File: src/rtl/ps2_scan_display_pkg.sv
// ps2_scan_display_pkg
//   Shared definitions for the PS/2 scancode display block:
//   - rx_state_e     : receiver FSM states
//   - PREFIX_EXT/BRK : scancode prefix bytes (E0 extended, F0 break)
//   - SEG_BLANK      : all-segments-off glyph (active-high form)
//   - HEX_GLYPH      : 16-entry hex glyph table, gfedcba, active-high
//   - apply_polarity : converts an active-high glyph to the pin polarity
package ps2_scan_display_pkg;

  typedef enum logic [1:0] {
    ST_IDLE,
    ST_DATA,
    ST_PARITY,
    ST_STOP
  } rx_state_e;

  localparam logic [7:0] PREFIX_EXT = 8'hE0;
  localparam logic [7:0] PREFIX_BRK = 8'hF0;

  localparam logic [6:0] SEG_BLANK = 7'h00;

  // Index 0 is the rightmost element: 0..9, A, b, C, d, E, F.
  localparam logic [15:0][6:0] HEX_GLYPH = {
    7'h71,  // F
    7'h79,  // E
    7'h5E,  // d
    7'h39,  // C
    7'h7C,  // b
    7'h77,  // A
    7'h6F,  // 9
    7'h7F,  // 8
    7'h07,  // 7
    7'h7D,  // 6
    7'h6D,  // 5
    7'h66,  // 4
    7'h4F,  // 3
    7'h5B,  // 2
    7'h06,  // 1
    7'h3F   // 0
  };

  function automatic logic [6:0] apply_polarity(input logic [6:0] seg, input bit active_low);
    return active_low ? ~seg : seg;
  endfunction

endpackage

File: src/rtl/hex_to_7seg.sv
// hex_to_7seg
//   Combinational hex digit to 7-segment glyph decoder.
//   Ports:
//     hex_i [3:0] : nibble to display
//     seg_o [6:0] : glyph, gfedcba order, active-high (1 = segment lit)
module hex_to_7seg
  import ps2_scan_display_pkg::*;
(
  input  logic [3:0] hex_i,
  output logic [6:0] seg_o
);

  always_comb begin
    seg_o = HEX_GLYPH[hex_i];
  end

endmodule

File: src/rtl/ps2_scan_display.sv
// ps2_scan_display
//   Receives PS/2 keyboard frames, assembles scancodes (with E0/F0
//   prefixes) and shows the most recent codes on 7-segment digits.
//   Ports:
//     clk        : system clock, all logic on its rising edge
//     rst        : asynchronous active-low reset
//     SCL, SDA   : PS/2 clock and data lines, asynchronous to clk
//     seg_out    : 2 digits per history byte, digit d in [7d+6:7d], gfedcba
//     code_valid : one-cycle pulse when a complete scancode arrives
//     code_byte  : final byte of the last completed scancode
//     extended   : E0 prefix seen on the last completed scancode
//     released   : F0 prefix seen on the last completed scancode
//     frame_err  : one-cycle pulse on parity, stop-bit or timeout error
module ps2_scan_display
  import ps2_scan_display_pkg::*;
#(
  parameter int NUM_BYTES      = 2,
  parameter int TIMEOUT_CYC    = 50000,
  parameter int SEG_ACTIVE_LOW = 1,
  parameter int SHOW_BREAK     = 0
) (
  input  logic                     clk,
  input  logic                     rst,
  input  logic                     SCL,
  input  logic                     SDA,
  output logic [14*NUM_BYTES-1:0]  seg_out,
  output logic                     code_valid,
  output logic [7:0]               code_byte,
  output logic                     extended,
  output logic                     released,
  output logic                     frame_err
);

  localparam int TW = $clog2(TIMEOUT_CYC + 1);
  localparam logic [TW-1:0] TO_LAST = TW'(TIMEOUT_CYC - 1);
  localparam bit ACTIVE_LOW = (SEG_ACTIVE_LOW != 0);
  localparam logic [6:0] DIGIT_OFF = apply_polarity(SEG_BLANK, ACTIVE_LOW);
  localparam logic [14*NUM_BYTES-1:0] SEG_RESET = {2*NUM_BYTES{DIGIT_OFF}};

  // Synchroniser chains plus one extra SCL stage for edge detection
  logic scl_s1_q, scl_s1_d, scl_s2_q, scl_s2_d, scl_prev_q, scl_prev_d;
  logic sda_s1_q, sda_s1_d, sda_s2_q, sda_s2_d;

  rx_state_e       state_q, state_d;
  logic [2:0]      bit_cnt_q, bit_cnt_d;
  logic [7:0]      shift_q, shift_d;
  logic            parity_q, parity_d;
  logic [TW-1:0]   timeout_q, timeout_d;
  logic            ext_q, ext_d;
  logic            brk_q, brk_d;

  logic            code_valid_q, code_valid_d;
  logic [7:0]      code_byte_q, code_byte_d;
  logic            extended_q, extended_d;
  logic            released_q, released_d;
  logic            frame_err_q, frame_err_d;

  logic [NUM_BYTES-1:0][7:0] hist_byte_q, hist_byte_d;
  logic [NUM_BYTES-1:0]      hist_vld_q, hist_vld_d;

  logic [14*NUM_BYTES-1:0]   seg_q, seg_d;
  logic [2*NUM_BYTES-1:0][6:0] glyph;

  logic scl_fall;
  logic sda_bit;
  logic accept;

  assign scl_fall = scl_prev_q & ~scl_s2_q;
  assign sda_bit  = sda_s2_q;

  // Receiver FSM, prefix tracking and history shift. A byte is accepted
  // on the stop-bit edge; the resulting code and history update are
  // registered, so they become visible in the following cycle.
  always_comb begin
    scl_s1_d     = SCL;
    scl_s2_d     = scl_s1_q;
    scl_prev_d   = scl_s2_q;
    sda_s1_d     = SDA;
    sda_s2_d     = sda_s1_q;

    state_d      = state_q;
    bit_cnt_d    = bit_cnt_q;
    shift_d      = shift_q;
    parity_d     = parity_q;
    ext_d        = ext_q;
    brk_d        = brk_q;
    code_valid_d = 1'b0;
    code_byte_d  = code_byte_q;
    extended_d   = extended_q;
    released_d   = released_q;
    frame_err_d  = 1'b0;
    hist_byte_d  = hist_byte_q;
    hist_vld_d   = hist_vld_q;
    accept       = 1'b0;

    if (state_q == ST_IDLE || scl_fall) begin
      timeout_d = '0;
    end else begin
      timeout_d = timeout_q + TW'(1);
    end

    case (state_q)
      ST_IDLE: begin
        if (scl_fall && !sda_bit) begin
          state_d   = ST_DATA;
          bit_cnt_d = 3'd0;
        end
      end
      ST_DATA: begin
        if (scl_fall) begin
          shift_d   = {sda_bit, shift_q[7:1]};
          bit_cnt_d = bit_cnt_q + 3'd1;
          if (bit_cnt_q == 3'd7) begin
            state_d = ST_PARITY;
          end
        end
      end
      ST_PARITY: begin
        if (scl_fall) begin
          parity_d = sda_bit;
          state_d  = ST_STOP;
        end
      end
      ST_STOP: begin
        if (scl_fall) begin
          state_d = ST_IDLE;
          // Odd parity across data plus parity bit, and a high stop bit
          if (sda_bit && (^{shift_q, parity_q})) begin
            accept = 1'b1;
          end else begin
            frame_err_d = 1'b1;
          end
        end
      end
      default: begin
        state_d = ST_IDLE;
      end
    endcase

    // A stalled PS/2 clock abandons the partial frame
    if (state_q != ST_IDLE && !scl_fall && timeout_q == TO_LAST) begin
      state_d     = ST_IDLE;
      timeout_d   = '0;
      frame_err_d = 1'b1;
    end

    if (accept) begin
      if (shift_q == PREFIX_EXT) begin
        ext_d = 1'b1;
      end else if (shift_q == PREFIX_BRK) begin
        brk_d = 1'b1;
      end else begin
        code_valid_d = 1'b1;
        code_byte_d  = shift_q;
        extended_d   = ext_q;
        released_d   = brk_q;
        ext_d        = 1'b0;
        brk_d        = 1'b0;
        if (!brk_q || (SHOW_BREAK != 0)) begin
          for (int k = NUM_BYTES - 1; k > 0; k--) begin
            hist_byte_d[k] = hist_byte_q[k-1];
            hist_vld_d[k]  = hist_vld_q[k-1];
          end
          hist_byte_d[0] = shift_q;
          hist_vld_d[0]  = 1'b1;
        end
      end
    end

    if (frame_err_d) begin
      ext_d = 1'b0;
      brk_d = 1'b0;
    end
  end

  // Two decoders per history entry: low nibble then high nibble
  for (genvar g = 0; g < NUM_BYTES; g++) begin : g_digit
    hex_to_7seg u_lo (
      .hex_i (hist_byte_q[g][3:0]),
      .seg_o (glyph[2*g])
    );
    hex_to_7seg u_hi (
      .hex_i (hist_byte_q[g][7:4]),
      .seg_o (glyph[2*g+1])
    );
  end

  // Invalid entries are blanked before polarity is applied
  always_comb begin
    seg_d = SEG_RESET;
    for (int k = 0; k < NUM_BYTES; k++) begin
      seg_d[14*k +: 7]     = apply_polarity(hist_vld_q[k] ? glyph[2*k]   : SEG_BLANK, ACTIVE_LOW);
      seg_d[14*k + 7 +: 7] = apply_polarity(hist_vld_q[k] ? glyph[2*k+1] : SEG_BLANK, ACTIVE_LOW);
    end
  end

  // Synchronisers reset to the idle-high line level so reset release
  // cannot look like a falling edge
  always_ff @(posedge clk or negedge rst) begin
    if (!rst) begin
      scl_s1_q     <= 1'b1;
      scl_s2_q     <= 1'b1;
      scl_prev_q   <= 1'b1;
      sda_s1_q     <= 1'b1;
      sda_s2_q     <= 1'b1;
      state_q      <= ST_IDLE;
      bit_cnt_q    <= 3'd0;
      shift_q      <= 8'h00;
      parity_q     <= 1'b0;
      timeout_q    <= '0;
      ext_q        <= 1'b0;
      brk_q        <= 1'b0;
      code_valid_q <= 1'b0;
      code_byte_q  <= 8'h00;
      extended_q   <= 1'b0;
      released_q   <= 1'b0;
      frame_err_q  <= 1'b0;
      hist_byte_q  <= '0;
      hist_vld_q   <= '0;
      seg_q        <= SEG_RESET;
    end else begin
      scl_s1_q     <= scl_s1_d;
      scl_s2_q     <= scl_s2_d;
      scl_prev_q   <= scl_prev_d;
      sda_s1_q     <= sda_s1_d;
      sda_s2_q     <= sda_s2_d;
      state_q      <= state_d;
      bit_cnt_q    <= bit_cnt_d;
      shift_q      <= shift_d;
      parity_q     <= parity_d;
      timeout_q    <= timeout_d;
      ext_q        <= ext_d;
      brk_q        <= brk_d;
      code_valid_q <= code_valid_d;
      code_byte_q  <= code_byte_d;
      extended_q   <= extended_d;
      released_q   <= released_d;
      frame_err_q  <= frame_err_d;
      hist_byte_q  <= hist_byte_d;
      hist_vld_q   <= hist_vld_d;
      seg_q        <= seg_d;
    end
  end

  assign seg_out    = seg_q;
  assign code_valid = code_valid_q;
  assign code_byte  = code_byte_q;
  assign extended   = extended_q;
  assign released   = released_q;
  assign frame_err  = frame_err_q;

endmodule

File: config.mk
export PLATFORM = asap7
export DESIGN_NAME = ps2_scan_display
export DESIGN_NICKNAME = d
export VERILOG_FILES = /design/src/rtl/ps2_scan_display_pkg.sv /design/src/rtl/hex_to_7seg.sv /design/src/rtl/ps2_scan_display.sv
export SDC_FILE = /design/constraint.sdc
export NUM_CORES = 1
export LEC_CHECK = 0
export ABC_CLOCK_PERIOD_IN_PS = 290
export BUFFER_PORTS_ARGS = -buffer_cell BUFx2_ASAP7_75t_R
export CORE_MARGIN = 1
export CORE_UTILIZATION = 60
export CORNER = BC
export CTS_CLUSTER_DIAMETER = 30
export CTS_CLUSTER_SIZE = 14
export DETAILED_ROUTE_END_ITERATION = 8
export GPL_TIMING_DRIVEN = 0
export HOLD_SLACK_MARGIN = 15.0
export PLACE_DENSITY = 0.94
export SLEW_MARGIN = 0
export SYNTH_ARGS = -nofsm -noshare
export SYNTH_HDL_FRONTEND = slang
export SYNTH_SLANG_ARGS = --single-unit
File: constraint.sdc
# times in ps, capacitances in fF
create_clock -name clk -period 290 [get_ports clk]
set_input_delay 14.5 -clock clk [delete_from_list [all_inputs] [get_ports clk]]
set_output_delay 14.5 -clock clk [all_outputs]
set_load 3 [all_outputs]
==> flow_metrics.py <==
metrics = {
    "power_and_ir_drop": {
        "pwr-share-clk_pct": 11.0,
        "p_leak_nw": 41.4,
        "p_int_mw": 1.61,
        "swShare_pct": 42.1,
        "ir_worst_vdd_uv": 20800,
        "p_per_area_mw_per_mm2": 32700,
        "p_seq_share_pct": 31.1,
        "p_switching_mw": 1.17,
        "pwr-share-comb_pct": 57.9,
    },
    "yosys": {
        "synth_xor_xnor_area_share_pct": 4.12,
        "synth_ff_type": "DFFASRHQNx1",
        "synth_comb_area_leader": "compound AO/OA/AOI/OAI gates",
        "mappedNetlistArea_um2": 71.8,
        "ys_types": 34,
        "yosysTopAreaCell": "DFFASRHQNx1",
        "syn_avg_cell_area_um2": 0.148,
        "yosys.area_share.simple_pct": 18.2,
        "synth_compound_area_share_pct": 18.6,
        "yosysWarnings": 1,
        "synthAdderAreaFrac_pct": 0.548,
        "ys_async_sr_fraction_pct": 100,
        "synthTopCellsByArea": "DFFASRHQNx1 50%, AO21x1 4.9%, INVx1 4.4%",
        "ys_seq_elements": 95,
        "ys_seq_area_share_pct": 50.1,
        "synthCells": 484,
        "post-synth-top-area-fraction_pct": 50.1,
    },
    "setup_path": {
        "worstSetupPathType": "reg -> reg",
        "r2r_cells": 7,
        "worstSetupEndpoint": "released$_DFFE_PN0P_",
        "slowest_delay_ps": 64,
        "crit_fanout": 10,
        "startpoint_type": "register",
        "crit_required_ps": 325,
        "worstSetupStartpoint": "shift_q[0]$_DFFE_PN0P_",
        "r2r_setup_slack_ps": 42,
        "slowest_stage": "DFFASRHQNx1",
        "cp_common_cell": "XNOR2x1",
        "rr_startpoint": "shift_q[0]$_DFFE_PN0P_",
        "crit_chain": "XNOR2x1 -> XNOR2x1 -> XNOR2x1 -> XOR2x2 -> NAND2x2 -> BUFx12f -> OA21x2",
        "end_kind": "register",
        "worstReg2RegEnd": "released$_DFFE_PN0P_",
        "arrival_ps": 283,
    },
    "drt": {
        "route.antenna.remaining_nets": 0,
        "route.detailed.drc": 0,
        "first_pass_iters": 4,
        "vias_per_cell": 6.59,
        "wl_m2_um": 374,
        "wl_um": 1180,
        "dr_wl_m3_um": 667,
        "wl_per_cell_um": 1.62,
        "drtIter0Drc": 143,
        "wl_m4_um": 116,
        "vias": 4821,
    },
    "timing": {
        "post-route-period-util_pct": 85.5,
        "report.final.slew_viol_count": 0,
        "slew_headroom_pct": 77.0,
        "rsz0062_at_grt": "no",
        "hold_viol_final": 0,
        "worst_slack_ps": 42.1,
        "layout_min_cycle_time_ps": 248,
        "tightest_slew_ps": 73.7,
        "setup_tns_ps": 0,
        "hold_ws_ps": 15.3,
        "clock_skew_ps": 3.77,
        "fmax_ghz": 4.03,
        "setup_viol": 0,
    },
    "global_route": {
        "grtUsageTotal_pct": 9.03,
        "grt_pass1_wl_um": 2010,
        "grt_max_degree": 42,
        "grt_overflow_total": 0,
        "grt_pass1_vias": 4491,
    },
    "cts": {
        "cts_num_sinks": 95,
        "cts_buffers": 9,
        "htreeDepth": 3,
        "clk_latency_ps": 48,
        "cts_root_buf": "BUFx4",
        "clockBufferDepth": 2,
        "cts_tree": "done",
        "clkTransAtPathRegs_ps": 19,
        "post-cts-setup-buffers": 0,
    },
    "die": {
        "die_h_um": 12.9,
        "rows": 40,
        "die_area_um2": 167,
        "core-area_um2": 118,
        "start_util_pct": 61.0,
        "io_pins": 44,
        "die_x_um": 12.9,
    },
    "placement": {
        "post-place-ws_ps": 49.2,
        "dpl.hpwl_um": 873,
        "port-buffer-count": 43,
        "place.gp.congestion": 0.521,
    },
    "final_layout": {
        "diodes": 0,
        "drive_gt1_share_pct": 27.9,
        "syn_to_final_growth_pct": 18.2,
        "fin_nets": 652,
        "utilization_pct": 72.1,
    },
    "outcome": {
        "status": "completed",
    },
    "min_path": {
        "hold_path.class": "in -> async",
    },
    "flow_run": {
        "cap_violations": 0,
    },
}
power groups by stage:
stage                     sequential [mW]  clock, mW  combinational, mW
final                               0.862      0.304               1.61
after global routing                0.872      0.319               1.67
after CTS                           0.862      0.306               1.60
after detailed placement            0.877          0               1.60
after global placement              0.873          0               1.56
after floorplan                     0.859          0               1.35
worst min path at each step:
stage                     start  cells past startpoint  slack, ps                     to
after floorplan             rst                      0        -11   scl_prev_d$_DFF_PN1_
after global placement      SCL                      1         16     scl_s1_q$_DFF_PN1_
after detailed placement    SCL                      1         16     scl_s1_q$_DFF_PN1_
after CTS                   rst                      4         15  seg_out[26]$_DFF_PN1_
after global routing        rst                      4         16  seg_out[23]$_DFF_PN1_
final                       rst                      4         15  seg_out[26]$_DFF_PN1_
state kept, by name, summed over array words and instances, names as in the netlist, 2 cells and up:
register / cells
state_q: 2
code_byte: 8
seg_out: 28
timeout_q: 16
bit_cnt_q: 3
hist_vld_q: 2
hist_byte_q: 16
shift_q: 8
synth_stat cells, types with 4 or more instances:
library cell,count
AND2x2,26
AND3x1,36
AND4x1,4
AO21x1,40
AO221x1,20
AOI21x1,26
BUFx2,19
BUFx6f,6
DFFASRHQNx1,95
INVx1,73
NAND2x1,22
NOR2x1,17
OA21x2,24
OAI21x1,10
OR2x2,7
OR3x1,21
XNOR2x1,5
XNOR2x2,8
XOR2x2,5
cell type report:
cell class | instances | area (µm²)
Buffer | 29 | 2.81
Clock inverter | 2 | 0.146
Multi-Input combinational cell | 286 | 29.8
Timing Repair Buffer | 59 | 4.80
Tie cell | 95 | 4.16
Clock buffer | 13 | 1.68
Inverter | 73 | 3.19
Tap cell | 80 | 2.33
Sequential cell | 95 | 36.0
Fill cell | 549 | 32.9
through the flow:
| stage | power, mW | area [µm²] | std cells |
|---|---|---|---|
| floorplan | 2.21 | 75.9 | 578 |
| global placement | 2.43 | 81.4 | 701 |
| detailed placement | 2.47 | 82.1 | 703 |
| CTS | 2.77 | 84.9 | 732 |
| global route | 2.86 | 84.9 | 732 |
| finish | 2.77 | 84.9 | 732 |
worst max-delay path, delay by kind of cell, from the launching register on:
kind / cells / cell delay [ps]
XOR/XNOR: 4 / 102
flip-flops: 1 / 64
AND/OR/NAND/NOR: 1 / 27
buffers and inverters: 1 / 20
AO/OA/AOI/OAI: 1 / 17
layer usage:
metal,share of wire [%],track usage (%)
M4,9.8,2.58
M3,56,20.5
M7,0,0
M2,32,18.6
M6,0,0
M5,2.2,2.30
cell families after synthesis:
| group | after synthesis |
|---|---|
| flops | 95 |
| compound gates | 122 |
| fa+ha+maj | 3 |
| simple gates | 143 |
| buf+inv | 102 |
| other cells | 1 |
| xor+xnor | 18 |
placed cells by master (no fill, tap or decap), drive strengths merged:
master and n:
NAND2 23, OAI21 10, AO221 20, NAND3 1, BUF 101, AND4 4, AO22 1, AO21 40
AOI211 1, INV 75, TIEHI 95, XOR2 5, AOI21 26, AND5 1, MAJ 3, XNOR2 13
OA21 24, DFFASRHQN 95, OR4 4, OR3 22, NOR2 17, AND2 26, OR2 8, AND3 37
repair_timing:
action / 4_1_cts / 5_1_grt
resized for setup: 0 / 0
endpoints found under the hold margin: 30 / 0
hold buffers: 14 / 0
Note: power is estimated with default switching activity, not from simulation.
